[config.mk]
export PLATFORM = ihp-sg13g2
export DESIGN_NAME = instr_fetch_seq
export DESIGN_NICKNAME = d
export VERILOG_FILES = /design/src/rtl/cpu_pkg.sv /design/src/rtl/instr_fetch_seq_frame_decode.sv /design/src/rtl/instr_fetch_seq.sv
export SDC_FILE = /design/constraint.sdc
export NUM_CORES = 1
export LEC_CHECK = 0
export BUFFER_PORTS_ARGS = -buffer_cell sg13g2_buf_4
export CAP_MARGIN = 20
export CORE_AREA = 18 18 81 84
export DETAILED_ROUTE_END_ITERATION = 7
export DIE_AREA = 0 0 99 102
export PLACE_DENSITY = 0.75
export SLEW_MARGIN = 0
export SYNTH_ARGS = -nofsm -noshare
export SYNTH_HDL_FRONTEND = slang
export SYNTH_SLANG_ARGS = --single-unit
[constraint.sdc]
create_clock -name clk -period 2.7 [get_ports clk]
set_clock_uncertainty 0.15 [all_clocks]
set_input_delay 0.81 -clock clk [delete_from_list [all_inputs] [get_ports clk]]
set_output_delay 0.81 -clock clk [all_outputs]
set_load 0.1 [all_outputs]
[src/rtl/cpu_pkg.sv]
// Shared types and constants for the instruction fetch sequencer.
package cpu_pkg;

  localparam int unsigned FETCH_W = 13;
  localparam int unsigned FIELD_W = 4;

  // Bit positions of the fields inside a memory frame {a, b, c, op}.
  localparam int unsigned A_MSB  = 12;
  localparam int unsigned B_MSB  = 8;
  localparam int unsigned C_BIT  = 4;
  localparam int unsigned OP_MSB = 3;

  localparam logic [FIELD_W-1:0] OP_INC = 4'b0000;
  localparam logic [FIELD_W-1:0] OP_ADD = 4'b0001;
  localparam logic [FIELD_W-1:0] OP_SUB = 4'b0010;
  localparam logic [FIELD_W-1:0] OP_AND = 4'b0100;
  localparam logic [FIELD_W-1:0] OP_NOT = 4'b0111;

  typedef enum logic [2:0] {
    IDLE,
    FETCH,
    CAPTURE,
    ISSUE,
    ADVANCE,
    DONE
  } state_e;

  // True for opcodes the ALU implements.
  function automatic logic op_is_legal(input logic [FIELD_W-1:0] op);
    case (op)
      OP_INC, OP_ADD, OP_SUB, OP_AND, OP_NOT: return 1'b1;
      default:                                return 1'b0;
    endcase
  endfunction

endpackage

[src/rtl/instr_fetch_seq_frame_decode.sv]
// Splits a memory frame into ALU fields and flags whether the opcode is legal.
module frame_decode
  import cpu_pkg::*;
(
  input  logic [FETCH_W-1:0] frame_i,
  output logic [FIELD_W-1:0] a_c,
  output logic [FIELD_W-1:0] b_c,
  output logic               c_c,
  output logic [FIELD_W-1:0] op_c,
  output logic               op_legal_c
);

  assign a_c        = frame_i[A_MSB -: FIELD_W];
  assign b_c        = frame_i[B_MSB -: FIELD_W];
  assign c_c        = frame_i[C_BIT];
  assign op_c       = frame_i[OP_MSB -: FIELD_W];
  assign op_legal_c = op_is_legal(op_c);

endmodule

[src/rtl/instr_fetch_seq.sv]
// Walks program addresses 0..LAST_ADDR, captures each memory frame and issues
// legal instructions to the ALU over a valid/ready handshake.
module instr_fetch_seq
  import cpu_pkg::*;
#(
  parameter int unsigned ADDR_W    = 3,
  parameter int unsigned LAST_ADDR = 5
) (
  input  logic               clk,
  input  logic               rst,
  input  logic               start,
  output logic               mem_en,
  output logic [ADDR_W-1:0]  mem_addr,
  input  logic [FETCH_W-1:0] mem_data,
  output logic [FIELD_W-1:0] a_out,
  output logic [FIELD_W-1:0] b_out,
  output logic               c_out,
  output logic [FIELD_W-1:0] op_out,
  output logic               op_valid,
  input  logic               op_ready,
  output logic               busy,
  output logic               done,
  output logic               err
);

  localparam logic [ADDR_W-1:0] LAST_PC = ADDR_W'(LAST_ADDR);

  state_e             state_q, state_d;
  logic [ADDR_W-1:0]  pc_q, pc_d;
  logic               err_q, err_d;
  logic [FIELD_W-1:0] a_q, a_d, b_q, b_d, op_q, op_d;
  logic               c_q, c_d;
  logic               mem_en_q, mem_en_d;
  logic               op_valid_q, op_valid_d;
  logic               busy_q, busy_d;
  logic               done_q, done_d;

  logic [FIELD_W-1:0] dec_a_c, dec_b_c, dec_op_c;
  logic               dec_c_c, dec_legal_c;

  frame_decode u_frame_decode (
    .frame_i    (mem_data),
    .a_c        (dec_a_c),
    .b_c        (dec_b_c),
    .c_c        (dec_c_c),
    .op_c       (dec_op_c),
    .op_legal_c (dec_legal_c)
  );

  // Next state, pc, capture registers and registered status outputs.
  always_comb begin
    state_d = state_q;
    pc_d    = pc_q;
    err_d   = err_q;
    a_d     = a_q;
    b_d     = b_q;
    c_d     = c_q;
    op_d    = op_q;

    case (state_q)
      IDLE: begin
        if (start) begin
          state_d = FETCH;
          pc_d    = '0;
          err_d   = 1'b0;
        end
      end
      FETCH: state_d = CAPTURE;
      CAPTURE: begin
        a_d  = dec_a_c;
        b_d  = dec_b_c;
        c_d  = dec_c_c;
        op_d = dec_op_c;
        if (dec_legal_c) begin
          state_d = ISSUE;
        end else begin
          err_d   = 1'b1;
          state_d = ADVANCE;
        end
      end
      ISSUE: begin
        if (op_valid_q && op_ready) state_d = ADVANCE;
      end
      ADVANCE: begin
        if (pc_q == LAST_PC) begin
          state_d = DONE;
        end else begin
          pc_d    = pc_q + ADDR_W'(1);
          state_d = FETCH;
        end
      end
      DONE:    state_d = IDLE;
      default: state_d = IDLE;
    endcase

    // Status outputs are decoded from the upcoming state so they register cleanly.
    mem_en_d   = (state_d == FETCH);
    op_valid_d = (state_d == ISSUE);
    busy_d     = (state_d != IDLE);
    done_d     = (state_d == DONE);
  end

  // State and output registers; reset clears everything immediately.
  always_ff @(posedge clk or posedge rst) begin
    if (rst) begin
      state_q    <= IDLE;
      pc_q       <= '0;
      err_q      <= 1'b0;
      a_q        <= '0;
      b_q        <= '0;
      c_q        <= 1'b0;
      op_q       <= '0;
      mem_en_q   <= 1'b0;
      op_valid_q <= 1'b0;
      busy_q     <= 1'b0;
      done_q     <= 1'b0;
    end else begin
      state_q    <= state_d;
      pc_q       <= pc_d;
      err_q      <= err_d;
      a_q        <= a_d;
      b_q        <= b_d;
      c_q        <= c_d;
      op_q       <= op_d;
      mem_en_q   <= mem_en_d;
      op_valid_q <= op_valid_d;
      busy_q     <= busy_d;
      done_q     <= done_d;
    end
  end

  assign mem_en   = mem_en_q;
  assign mem_addr = pc_q;
  assign a_out    = a_q;
  assign b_out    = b_q;
  assign c_out    = c_q;
  assign op_out   = op_q;
  assign op_valid = op_valid_q;
  assign busy     = busy_q;
  assign done     = done_q;
  assign err      = err_q;

endmodule

[ihp-sg13g2_excerpts/config.mk]
# Excerpt of ihp-sg13g2/config.mk
# The design's config.mk overrides what is set with ?=.
export DONT_USE_CELLS += \
sg13g2_lgcp_1 \
sg13g2_sighold \
sg13g2_slgcp_1 \
sg13g2_dfrbp_2
export CORE_MARGIN ?= 17.5
export PLACE_DENSITY ?= 0.65
export MIN_ROUTING_LAYER    ?= Metal2
export MAX_ROUTING_LAYER    ?= Metal5
[ihp-sg13g2_excerpts/tech.lef]
# Excerpt of ihp-sg13g2/lef/sg13g2_tech.lef
LAYER Metal2
  TYPE ROUTING ;
  DIRECTION VERTICAL ;
  PITCH 0.48 ;
  WIDTH 0.20 ;
END Metal2
LAYER Metal3
  TYPE ROUTING ;
  DIRECTION HORIZONTAL ;
  PITCH 0.42 ;
  WIDTH 0.20 ;
END Metal3
LAYER Metal4
  TYPE ROUTING ;
  DIRECTION VERTICAL ;
  PITCH 0.48 ;
  WIDTH 0.20 ;
END Metal4
LAYER Metal5
  TYPE ROUTING ;
  DIRECTION HORIZONTAL ;
  PITCH 0.42 ;
  WIDTH 0.20 ;
END Metal5
# Excerpt of ihp-sg13g2/lef/sg13g2_stdcell.lef
SITE CoreSite
  CLASS CORE ;
  SIZE 0.48 BY 3.78 ;
END CoreSite
[ihp-sg13g2_excerpts/setRC.tcl]
# Excerpt of ihp-sg13g2/setRC.tcl
# Resistance in kohm and capacitance in pF, per um of wire. Final timing uses extracted values instead.
set_layer_rc -layer Metal2 -resistance 2.53519E-03 -capacitance 1.69121E-04
set_layer_rc -layer Metal3 -resistance 1.54329E-03 -capacitance 1.82832E-04
set_layer_rc -layer Metal4 -resistance 6.31424E-04 -capacitance 1.66454E-04
set_layer_rc -layer Metal5 -resistance 6.84051E-04 -capacitance 8.57431E-05
set_wire_rc -signal -resistance 2.07259E-03 -capacitance 1.73072E-04
set_wire_rc -clock -resistance 2.48603E-03 -capacitance 1.44812E-04
[ihp-sg13g2_excerpts/cells.lib]
/* Parts of the Liberty data used for synthesis and timing (excerpt, values as in the source).
   Cells: for some kinds of gate, the type with the most total area after synthesis of run 1. It
   also covers part of the worst setup path after synthesis of run 1. Delay tables are given for
   some arcs of that path. Where several tables fit an arc's edges, the slowest sets its delay;
   tables that set no delay on this path are left out. Other cells, attributes and tables are
   omitted. */
/* ihp-sg13g2/lib/sg13g2_stdcell_typ_1p20V_25C.lib */
library (sg13g2_stdcell_typ_1p20V_25C) {
  delay_model : table_lookup;
  capacitive_load_unit (1,pf);
  leakage_power_unit : "1pW";
  time_unit : "1ns";
  voltage_unit : "1V";
  nom_temperature : 25;
  nom_voltage : 1.2;
  operating_conditions (sg13g2_stdcell_typ_1p20V_25C) {
    process : 1;
    temperature : 25;
    voltage : 1.2;
  }
  lu_table_template (TIMING_DELAY_7x7ds1) {
    variable_1 : input_net_transition;
    variable_2 : total_output_net_capacitance;
  }
  cell (sg13g2_dfrbpq_1) {
    area : 48.9888;
    cell_leakage_power : 510.516;
    pin (Q) {
      direction : "output";
      function : "IQ";
      max_capacitance : 0.3;
    }
    pin (CLK) {
      direction : "input";
      capacitance : 0.00276968;
      rise_capacitance : 0.00296935;
      fall_capacitance : 0.00253673;
    }
    pin (D) {
      direction : "input";
      capacitance : 0.00141962;
      rise_capacitance : 0.00140953;
      fall_capacitance : 0.00142972;
    }
    pin (RESET_B) {
      direction : "input";
      capacitance : 0.00508666;
      rise_capacitance : 0.00509659;
      fall_capacitance : 0.00507838;
    }
    ff (IQ,IQN) {
      clear : "RESET_B'";
      clocked_on : "CLK";
      next_state : "D";
    }
  }
  cell (sg13g2_mux2_1) {
    area : 18.144;
    cell_leakage_power : 246.339;
    pin (X) {
      direction : "output";
      function : "(!S*A0)+(S*A1)";
      max_capacitance : 0.3;
    }
    pin (A0) {
      direction : "input";
      capacitance : 0.00278055;
      rise_capacitance : 0.00282301;
      fall_capacitance : 0.00273808;
    }
    pin (A1) {
      direction : "input";
      capacitance : 0.00288461;
      rise_capacitance : 0.0029269;
      fall_capacitance : 0.00284232;
    }
    pin (S) {
      direction : "input";
      capacitance : 0.00505031;
      rise_capacitance : 0.00509659;
      fall_capacitance : 0.00500403;
    }
  }
  cell (sg13g2_o21ai_1) {
    area : 9.072;
    cell_leakage_power : 126.64;
    pin (Y) {
      direction : "output";
      function : "!((A1+A2)*B1)";
      max_capacitance : 0.3;
      timing () {
        related_pin : "A2";
        timing_sense : negative_unate;
        timing_type : combinational;
        cell_fall (TIMING_DELAY_7x7ds1) {
          index_1 ("0.0186, 0.0966, 0.174, 0.3294, 0.6408, 1.263, 2.5074");
          index_2 ("0.001, 0.0234, 0.039, 0.0648, 0.108, 0.18, 0.3");
          values ( \
            "0.0393224, 0.133673, 0.19786, 0.304057, 0.481726, 0.777599, 1.27088", \
            "0.0625656, 0.168741, 0.233757, 0.340186, 0.518086, 0.81456, 1.30742", \
            "0.0752713, 0.197652, 0.26575, 0.373535, 0.551716, 0.848064, 1.34173", \
            "0.0903018, 0.244209, 0.320506, 0.435625, 0.617644, 0.914489, 1.40805", \
            "0.105905, 0.314431, 0.408094, 0.540585, 0.739224, 1.04678, 1.54334", \
            "0.119384, 0.412472, 0.536391, 0.703169, 0.938571, 1.28172, 1.80436", \
            "0.127418, 0.532428, 0.707497, 0.935265, 1.23622, 1.65535, 2.25106" \
          );
        }
      }
    }
    pin (A1) {
      direction : "input";
      capacitance : 0.00337155;
      rise_capacitance : 0.00346418;
      fall_capacitance : 0.00327892;
    }
    pin (A2) {
      direction : "input";
      capacitance : 0.0033406;
      rise_capacitance : 0.00352754;
      fall_capacitance : 0.00315366;
    }
    pin (B1) {
      direction : "input";
      capacitance : 0.00320963;
      rise_capacitance : 0.00329962;
      fall_capacitance : 0.00311964;
    }
  }
  cell (sg13g2_xor2_1) {
    area : 14.5152;
    pin (X) {
      direction : "output";
      function : "(A^B)";
      max_capacitance : 0.3;
      timing () {
        related_pin : "A";
        timing_sense : positive_unate;
        timing_type : combinational;
        when : "!B";
        cell_fall (TIMING_DELAY_7x7ds1) {
          index_1 ("0.0186, 0.0966, 0.174, 0.3294, 0.6408, 1.263, 2.5074");
          index_2 ("0.001, 0.0234, 0.039, 0.0648, 0.108, 0.18, 0.3");
          values ( \
            "0.0876569, 0.14919, 0.184604, 0.242274, 0.338195, 0.498148, 0.764441", \
            "0.116582, 0.179129, 0.214719, 0.272396, 0.368409, 0.528318, 0.794548", \
            "0.136023, 0.200303, 0.236138, 0.293985, 0.390034, 0.549977, 0.81617", \
            "0.163493, 0.231387, 0.267732, 0.325972, 0.422253, 0.582286, 0.848592", \
            "0.200369, 0.275194, 0.312101, 0.370525, 0.467085, 0.627113, 0.893646", \
            "0.24492, 0.331652, 0.371307, 0.431074, 0.527331, 0.686868, 0.953072", \
            "0.297372, 0.403567, 0.447461, 0.510673, 0.610219, 0.771022, 1.03849" \
          );
        }
      }
    }
    pin (A) {
      direction : "input";
      capacitance : 0.00574527;
      rise_capacitance : 0.00581365;
      fall_capacitance : 0.00567688;
    }
    pin (B) {
      direction : "input";
      capacitance : 0.00513561;
      rise_capacitance : 0.00521677;
      fall_capacitance : 0.00505445;
    }
  }
}
* Cells and area after synthesis of run 1, for the excerpt's cell types
Instances and area:
- dfrbpq_1 | number 24, area of all instances 1175.7 sq um
- mux2_1 | number 12, area of all instances 217.7 sq um
- o21ai_1 | number 7, area of all instances 63.5 sq um
- xor2_1 | number 1, area of all instances 14.5 sq um
- types not in the excerpt (17) | number 37, area of all instances 359.2 sq um
- all cells | number 81, area of all instances 1830.7 sq um

* Slew, load and delay along the worst setup path after synthesis of run 1
OpenSTA, ideal clock, no wires.
Launch: kind input to register, input arrival 0.8100 ns
Arc by arc:
- xor2_1 | timing arc A to X, transitions fall to fall, input slew 0.0000 ns, fanout 1, output load 0.0030 pF, cell delay 0.0861 ns
- a221oi_1 | timing arc A2 to Y, transitions fall to rise, input slew 0.0365 ns, fanout 3, output load 0.0102 pF, cell delay 0.2077 ns
- o21ai_1 | timing arc A2 to Y, transitions rise to fall, input slew 0.1951 ns, fanout 3, output load 0.0088 pF, cell delay 0.1212 ns
- a21o_1 | timing arc A2 to X, transitions fall to fall, input slew 0.0813 ns, fanout 1, output load 0.0014 pF, cell delay 0.1269 ns
End of the path: arrival 1.3520 ns, data required time 2.4310 ns, slack 1.0790 ns

==> results of run 1 <==
## registers in the layout, summed over array words and instances (netlist names), 3 cells and up
signal    cells
mem_addr      3
a_out         4
op_out        4
state_q       3
b_out         4
## layout make-up
type	instances	area share (%)
clock buffer	5	1.87
inverter	6	1.35
multi-input combinational	50	24.7
sequential	24	48.5
timing repair buffer	42	23.6
## logic make-up (layout without fill, tap and decap cells)
kind of cell    after synthesis  count (layout)  share of synthesized area (%)
flops                        24              24                           64.2
mux                          13              13                           13.0
xor+xnor                      1               1                          0.793
buf+inv                       7              53                           3.07
compound gates               15              15                           8.32
simple gates                 21              21                           10.6
## cell usage after synthesis
master    instances  area [um^2]
dfrbpq_1         24         1180
mux2_1           12          218
o21ai_1           7         63.5
inv_1             6         32.7
nor2b_1           4         36.3
a21oi_1           3         27.2
nand2_1           3         21.8
nand3_1           3         27.2
nor2_1            3         21.8
a21o_1            2         25.4
a22oi_1           2         21.7
nand3b_1          2         25.4
nor3_1            2         18.1
a221oi_1          1         14.5
buf_8             1         23.6
mux2_2            1         20.0
nand2b_1          1         9.07
nand2b_2          1         14.5
nor2_2            1         10.9
or2_1             1         9.07
xor2_1            1         14.5
## routing by layer
| layer | wire (um) | vias up |
|---|---|---|
| Metal5 | 0 | - |
| Metal4 | 34 | 0 |
| Metal3 | 1400 | 6 |
| Metal2 | 1820 | 317 |
| Metal1 | - | 392 |
## power by group through the flow
stage | Combinational (mW) | Clock [mW] | Sequential (mW)
finish | 0.919 | 0.104 | 0.787
global placement | 0.919 | 0 | 0.790
floorplan | 0.219 | 0 | 1.27
CTS | 0.929 | 0.109 | 0.789
detailed placement | 0.929 | 0 | 0.797
global route | 0.965 | 0.121 | 0.804
## cell usage in the layout (no fill, tap or decap), types with 3 or more instances in the layout
master / n
a21oi_1: 3
buf_1: 5
buf_2: 5
buf_4: 37
dfrbpq_1: 24
inv_1: 6
mux2_1: 12
nand2_1: 3
nand3_1: 3
nor2_1: 3
nor2b_1: 4
o21ai_1: 7
## through the flow
stage                     setup WS, ps  power (mW)  cell area [um^2]
after floorplan                   1080        1.49              1830
after global placement             948        1.71              2380
after detailed placement           945        1.73              2380
after CTS                         1070        1.83              2430
after global routing              1020        1.89              2430
final                             1080        1.81              2430
## path summary, 6_finish.rpt
check	end	slack [ps]	cells past startpoint
max in group asynchronous	state_q[0]	1200	4
worst max-delay path	mem_addr[2]	1080	1
worst min register to register	err	150	2
worst max register to register	op_out[2]	1510	4
worst min-delay path	err	150	2
min in group asynchronous	op_out[3]	670	2
==> impl_results.md, run 1 <==
* Status: finished, final reports clean
* Die ar. at around 10000 um^2
* Number of global-route vias before repair at between 700 and 800
* GRT overflow at 0
* Metal3 usage at roughly 7.7%
* Comb pwr share at approximately half
* Net Sw Frac at between 40% and 50%
* Metal4 Use GR at 0%
* Mapped Area at 1830 um^2
* TritonCTS clock tree: built
* Core Area at roughly 4000 um^2
* Max-fanout violation count at 0
* CTS Hold Bufs at 0
* Post-synthesis sequential area ratio at between 60 and 70%
* Resize count post-CTS at 0
* Syn_area_per_cell at 22.6 um^2
* Sequential share of power at a little over two fifths
* Die Span X at approximately 99 um
* Critical path cell sequence: buf_4
* Slowest CP cell: dfrbpq_1
* Antenna cell count at 0
* Number of CTS-inserted buffers at 5
* Power Dens Cells at roughly 750 nW/um^2
* Max Cap Violations at 0
* Clock power share at approximately 5.8%
* Cell variety after synth at 21
* Critical hold path startpoint: err
* Leak at between 100 and 150 nW
* PortBufs at 37
* Worst-margin pin slew at roughly 270 ps
* Row count at 17
* Post-Layout Cell Count at roughly 130
* Area of the multi-input gates at 599 um^2
* DRC at 0
* Synthesis-stage register bit count at 24
* Crit Path Max Fanout at 7
* Clock buffer depth at 2
* Syn. warnings at 1
* Critical Path Start: mem_addr[2]
* WHS at ~150 ps
* Worst skew pair latency at 200 ps
* Crit path launch type: flop
* CP delay by family, top: flip-flops
* Slew margin rel. at about 89%
* Max Slew Vio Count at 0
* Drt first-iter violations at 45
* Total negative setup slack at 0 ps
* Ports at 38
* Root Buffer: buf_2
* Nets at 146
* Fillers at 196
* CTS sink count at 24
* N_taps at 0
* WL final at around 3.3 mm
* Final Util at 60.5%
* Critical path's largest stage delay at 260 ps
* Post-layout min period at 1620 ps
* Seq. cell area at about 1200 um^2
* First-pass GRT wire length at ~5.2 mm
* H-tree depth at 2
* Final hold viol count at 0
* Arrival time worst endpoint at around 660 ps
* Starting Density at a little under half
* Cells after synthesis at between 80 and 90
* RSZ-0062 raised after global routing: no
* Vias after detailed routing at 715
* Iteration count of the initial detailed-routing pass at 4
* Post-CTS setup buffers at 0
* Maximum vdd ir drop at roughly 0.0073 V
* Share of layout cells above drive strength 1 at a little over a third
* Class of the worst hold path: flop to flop
* GR peak layer: Metal2
* GPL Wtd Cong at between 0.5 and 0.6
* Initial antenna violation count at 0
* Switching pwr at slightly below 800 uW
* GR Util Metal2 at between 10% and 20%
* Critical Path End Type: primary output
* Final setup violation count at 0
* Antenna viol nets, final at 0
* Clk slew on worst S/H paths at approximately 60 ps
* Post-DP HPWL at around 2.7 mm
* Worst Path Buf+Inv at 1
* Final worst-path cycle share at about 60%
* WP data required at 1740 ps
* Height of the die at around 100 um
* Placed Cells incl. Taps at between 100 and 150
* FMAX at 0.617 GHz
* P_int at 1.03 mW
* Syn nets at 98
* Total track usage at ~5%
* Wirelength per Cell at 25.6 um
* R2R Path Start: state_q[2]
* Largest net degree at the start of global routing at 9
* Area Overhead vs Synth at 32.5%
* Crit path kind: flop to primary output
* Vias/cell at between 5 and 6
No activity file was read; power rests on OpenSTA's default activity.
==> inputs of run 2 (changes only) <==
--- a/config.mk
+++ b/config.mk
@@ -7,10 +7,10 @@
 export LEC_CHECK = 0
 export BUFFER_PORTS_ARGS = -buffer_cell sg13g2_buf_4
 export CAP_MARGIN = 20
-export CORE_AREA = 18 18 81 84
+export CORE_MARGIN = 18
+export CORE_UTILIZATION = 44
 export DETAILED_ROUTE_END_ITERATION = 7
-export DIE_AREA = 0 0 99 102
-export PLACE_DENSITY = 0.75
+export PLACE_DENSITY = 0.74
 export SLEW_MARGIN = 0
 export SYNTH_ARGS = -nofsm -noshare
 export SYNTH_HDL_FRONTEND = slang
==> constraint.sdc (replaced) <==
create_clock -name clk -period 1.35 [get_ports clk]
set_clock_uncertainty 0.15 [all_clocks]
set_input_delay 0.405 -clock clk [delete_from_list [all_inputs] [get_ports clk]]
set_output_delay 0.405 -clock clk [all_outputs]
set_load 0.1 [all_outputs]
==> impl_results.md, run 2 (synthesized netlist as in run 1, its figures left out) <==
* Status: finished, final reports clean
* WL final at 3.26 mm (+0.18%)
* Maximum vdd ir drop at 0.0197 V (+170%)
* Class of the worst hold path: flop to flop
* Nets at 147 (+0.68%)
* Max Cap Violations at 0 (unchanged)
* Number of global-route vias before repair at 778 (-1.5%)
* FMAX at between 0.8 and 0.9 GHz
* Area Overhead vs Synth at 33.2%
* GPL Wtd Cong at 0.489 (-5.2%)
* Final hold viol count at 0 (unchanged)
* Worst skew pair latency at 200 ps (about the same)
* Die Span X at 101 um (+1.5%)
* Worst Path Buf+Inv at 1 (unchanged)
* Arrival time worst endpoint at 660 ps (about the same)
* Iteration count of the initial detailed-routing pass at 4 (unchanged)
* Total negative setup slack at 0 ps (unchanged)
* Critical Path End Type: primary output
* Row count at 16 (-1)
* Crit path kind: flop to primary output
* Sequential share of power at 43.3% (-0.2 points)
* Seq. cell area at 1180 um^2 (unchanged)
* Area of the multi-input gates at 599 um^2 (unchanged)
* CP delay by family, top: flip-flops
* Initial antenna violation count at 0 (unchanged)
* RSZ-0062 raised after global routing: no
* Worst-margin pin slew at 272 ps (+3.50 ps)
* Max Slew Vio Count at 0 (unchanged)
* Slowest CP cell: dfrbpq_1
* Crit Path Max Fanout at 7 (unchanged)
* Leak at 107 nW (-9.4%)
* Most frequent cells in the layout: 37 x buf_4, 24 x dfrbpq_1, 12 x mux2_1, 8 x buf_2, 7 x o21ai_1
* H-tree depth at 2 (unchanged)
* Critical path's largest stage delay at 260 ps (about the same)
* Post-layout min period at roughly 1200 ps
* GRT overflow at 0 (unchanged)
* First-pass GRT wire length at 4.86 mm (-7.1%)
* Final worst-path cycle share at roughly nine tenths
* Area after DPL at 2390 um^2 (+0.53%)
* Wirelength per Cell at 25.4 um (-0.60%)
* Number of CTS-inserted buffers at 5 (unchanged)
* WP data required at 800 ps (-940 ps)
* Antenna viol nets, final at 0 (unchanged)
* Clk slew on worst S/H paths at 60 ps (about the same)
* TritonCTS clock tree: built
* Max-fanout violation count at 0 (unchanged)
* Total track usage at 4.69% (-0.40 points)
* Power Dens Cells at 1490 nW/um^2 (+100%)
* Net Sw Frac at 42.9% (+0.077 points)
* Drt first-iter violations at 29 (-36%)
* Starting Density at 47.4% (+1.8 points)
* Clock power share at 5.6% (-0.2 points)
* Core Area at 3860 um^2 (-3.7%)
* Largest net degree at the start of global routing at 9 (unchanged)
* PortBufs at 37 (unchanged)
* CTS sink count at 24 (unchanged)
* Critical path cell sequence: buf_4
* CTS Hold Bufs at 0 (unchanged)
* Slew margin rel. at 89.1% (-0.14 points)
* DRC at 0 (unchanged)
* Post-DP HPWL at 2.68 mm (+0.56%)
* Vias after detailed routing at 758 (+6.0%)
* Resize count post-CTS at 0 (unchanged)
* Clock buffer depth at 2 (unchanged)
* Fillers at 190 (-3.1%)
* Most common cell after layout, fill and taps aside: buf_4
* Final Cell Area at 2440 um^2 (+0.52%)
* Share of layout cells above drive strength 1 at 37.5% (+2.1 points)
* Vias/cell at 5.92 (+5.2%)
* N_taps at 0 (unchanged)
* Switching pwr at 1.56 mW (+100%)
* Crit path launch type: flop
* Post-CTS setup buffers at 0 (unchanged)
* Ports at 38 (unchanged)
* Antenna cell count at 0 (unchanged)
* Comb pwr share at 51.0% (+0.3 points)
* Height of the die at 101 um (-1.5%)
* Root Buffer: buf_2
* Die ar. at 10100 um^2 (about the same)
* P_int at 2.08 mW (+100%)
* Final setup violation count at 0 (unchanged)
[run 2: cell count changes in the layout (fill, tap and decap cells not counted)]
cell	change
buf_2	+3
buf_1	-2
[run 2: layout make-up]
cell class              count  share of cell area [%]
clock buffers               5                    1.86
inverters                   6                    1.34
multi-input cells          50                    24.6
flip-flops and latches     24                    48.2
repair buffers             43                    24.0
[run 2: stage by stage]
| step | hold slack, ps | worst slack (ps) | cells | utilization, % | total power [mW] |
|---|---|---|---|---|---|
| floorplan | 164 | 107 | 81 | - | 2.97 |
| global placement | 137 | 50.1 | 123 | 62.0 | 3.43 |
| detailed placement | 147 | 52.6 | 123 | 62.0 | 3.46 |
| CTS | 165 | 122 | 128 | 63.2 | 3.66 |
| global route | 191 | 74.1 | 128 | 63.2 | 3.77 |
| finish | 161 | 131 | 128 | 63.2 | 3.64 |
[run 2: worst paths after layout]
| path | start | to | slack, ps | cells after the start |
|---|---|---|---|---|
| max | mem_addr[2] | mem_addr[2] | 130 | 1 |
| min reg2reg | err | err | 160 | 2 |
| min in group asynchronous | rst | b_out[1] | 340 | 2 |
| max in group asynchronous | rst | a_out[3] | 450 | 3 |
| min | err | err | 160 | 2 |
| max reg2reg | state_q[2] | a_out[3] | 200 | 4 |
[run 2: power by group through the flow]
stage	Sequential (mW)	Combinational (mW)	Clock, mW
after CTS	1.58	1.87	0.210
after floorplan	2.54	0.438	0
after global routing	1.60	1.93	0.239
final	1.58	1.86	0.204
after global placement	1.58	1.86	0
after detailed placement	1.59	1.87	0
[run 2: metal layers]
metal / routed length (um) / part of all wire (%) / GRT usage [%] / vias up
Metal3: 1380 / 42 / 6.86 / 20
Metal1: - / - / - / 397
Metal2: 1780 / 55 / 12.6 / 336
Metal4: 79 / 2.4 / 0 / 5
Metal5: 13 / 0.40 / 0 / -
==> inputs of run 3 (changes only) <==
--- a/config.mk
+++ b/config.mk
@@ -7,11 +7,13 @@
 export LEC_CHECK = 0
 export BUFFER_PORTS_ARGS = -buffer_cell sg13g2_buf_4
 export CAP_MARGIN = 20
+export CELL_PAD_IN_SITES_DETAIL_PLACEMENT = 0
+export CELL_PAD_IN_SITES_GLOBAL_PLACEMENT = 1
 export CORE_MARGIN = 18
-export CORE_UTILIZATION = 44
+export CORE_UTILIZATION = 36
 export DETAILED_ROUTE_END_ITERATION = 7
-export PLACE_DENSITY = 0.74
-export SLEW_MARGIN = 0
+export PLACE_DENSITY = 0.75
+export SLEW_MARGIN = 20
 export SYNTH_ARGS = -nofsm -noshare
 export SYNTH_HDL_FRONTEND = slang
 export SYNTH_SLANG_ARGS = --single-unit
==> impl_results.md, run 3 (synthesized netlist as in run 1, its figures left out) <==
* CTS sink count at 24 (unchanged)
* Vias after detailed routing at 724 (-4.5%)
* Final Util at 51.6% (-12 points)
* Class of the worst hold path: flop to flop
* Status: finished, final reports clean
* WL final at 3.29 mm (+1.1%)
* Root Buffer: buf_4
* Post-CTS setup buffers at 0 (unchanged)
* FF-to-FF path depth at 4 (unchanged)
* Area Overhead vs Synth at 36.2%
* Max Slew Vio Count at 0 (unchanged)
* Final setup violation count at 0 (unchanged)
* Row count at 18 (+2)
* Worst-margin pin slew at 263 ps (-8.81 ps)
* Area of the multi-input gates at 599 um^2 (unchanged)
* Number of CTS-inserted buffers at 5 (unchanged)
* Die Span X at 107 um (+6.8%)
* Clock buffer depth at 2 (unchanged)
* Post-layout min period at 1190 ps (-28.9 ps)
* Ports at 38 (unchanged)
* Worst skew pair latency at 190 ps (about the same)
* Final Cell Area at 2490 um^2 (+2.2%)
* RSZ-0062 raised after global routing: no
* P_int at 2.15 mW (+3.3%)
* Wirelength per Cell at 25.5 um (+0.35%)
* Reg-to-reg critical path endpoint: b_out[0]
* PortBufs at 37 (unchanged)
* Post-DP HPWL at 2.70 mm (+0.79%)
* Crit path kind: flop to primary output
* Sequential share of power at 42.5% (-0.8 points)
* FMAX at 0.840 GHz (+2.4%)
* R2R Path Start: state_q[2]
* WL Metal3 at 1.39 mm (+0.36%)
* Critical path's largest stage delay at 240 ps (-20 ps)
* Comb pwr share at 49.9% (-1.1 points)
* Worst Path Buf+Inv at 1 (unchanged)
* Core Area at 4830 um^2 (+25%)
* Height of the die at 107 um (+6.8%)
* Leak at 163 nW (+52%)
* Initial antenna violation count at 0 (unchanged)
* Final worst-path cycle share at 88.2% (-2.1 points)
* Crit path launch type: flop
* Number of global-route vias before repair at 812 (+4.4%)
* Arrival time worst endpoint at 640 ps (-20 ps)
* Fillers at 275 (+45%)
* Die ar. at 11500 um^2 (+14%)
* CP delay by family, top: flip-flops
* CTS Hold Bufs at 0 (unchanged)
* Maximum vdd ir drop at 0.00574 V (-71%)
* Critical path cell sequence: buf_4
* GPL Wtd Cong at 0.471 (-3.8%)
* Net Sw Frac at 42.1% (-0.80 points)
* Seq. cell area at 1180 um^2 (unchanged)
* Vias/cell at 5.61 (-5.2%)
* Wire length on Metal4 at 26 um (-67%)
* Antenna cell count at 0 (unchanged)
* Total Power at 3.71 mW (+1.9%)
* Area after DPL at 2420 um^2 (+1.1%)
* Max-fanout violation count at 0 (unchanged)
* WP data required at 800 ps (about the same)
* N_taps at 0 (unchanged)
* Clock power share at 7.5% (+1.9 points)
* Largest net degree at the start of global routing at 9 (unchanged)
* Slowest CP cell: dfrbpq_1
* Antenna viol nets, final at 0 (unchanged)
* Final hold viol count at 0 (unchanged)
* Worst Hold Path EP: err
* Most common cell after layout, fill and taps aside: buf_4
* TritonCTS clock tree: built
* Share of layout cells above drive strength 1 at 37.2% (-0.29 points)
* Metal2 wire length at 1.88 mm (+5.6%)
* Slew margin rel. at 89.5% (+0.35 points)
* Nets at 148 (+0.68%)
* WHS Path Cells at 2 (unchanged)
* Clk slew on worst S/H paths at 40 ps (-20 ps)
* First-pass GRT wire length at 5.40 mm (+11%)
* Total track usage at 4.45% (-0.24 points)
* Resize count post-CTS at 0 (unchanged)
* H-tree depth at 2 (unchanged)
* Register-to-register setup slack at 230 ps (+30 ps)
* Starting Density at 37.9% (-9.5 points)
* Switching pwr at 1.56 mW (about the same)
* Critical Path End Type: primary output
* Power Dens Cells at 1490 nW/um^2 (-0.31%)
* Max Cap Violations at 0 (unchanged)
* Critical hold path startpoint: err
* Drt first-iter violations at 61 (+110%)
* DRC at 0 (unchanged)
* Crit Path Max Fanout at 7 (unchanged)
* Most frequent cells in the layout: 43 x buf_4, 24 x dfrbpq_1, 12 x mux2_1, 7 x o21ai_1, 6 x inv_1
* WHS at 156 ps (-5.50 ps)
* GRT overflow at 0 (unchanged)
* Iteration count of the initial detailed-routing pass at 4 (unchanged)
* Total negative setup slack at 0 ps (unchanged)
run 3: worst max-delay path by stage:
stage | startpoint | to | slack [ps] | depth (start not counted)
2_1_floorplan | mem_addr[0] | state_q[2] | 110 | 4
3_3_place_gp | mem_data[2] | state_q[2] | 50 | 5
3_5_place_dp | mem_data[2] | state_q[2] | 20 | 5
4_1_cts | mem_addr[2] | mem_addr[2] | 140 | 1
5_1_grt | mem_addr[2] | mem_addr[2] | 100 | 1
6_report | mem_addr[2] | mem_addr[2] | 160 | 1
run 3: area by class of cell:
class                           instances  area share, %
Timing Repair Buffer                   44           24.6
Sequential cell                        24           47.2
Clock buffer                            5           2.91
Multi-Input combinational cell         50           24.0
Inverter                                6           1.31
run 3: layer usage:
metal,global-route usage [%],part of all wire (%)
Metal2,11.6,57
Metal3,6.78,42
Metal4,0,0.79
Metal5,0,0
run 3: power by group through the flow:
| stage | Clock [mW] | Sequential [mW] | Combinational [mW] |
|---|---|---|---|
| global placement | 0 | 1.58 | 1.86 |
| global route | 0.312 | 1.61 | 1.94 |
| finish | 0.280 | 1.58 | 1.85 |
| floorplan | 0 | 2.54 | 0.438 |
| detailed placement | 0 | 1.59 | 1.86 |
| CTS | 0.288 | 1.58 | 1.87 |
run 3: metrics by stage:
stage / instances / worst slack, ps
finish: 129 / 160
global route: 129 / 98.0
CTS: 129 / 144
detailed placement: 124 / 23.9
global placement: 124 / 51.7
floorplan: 81 / 107
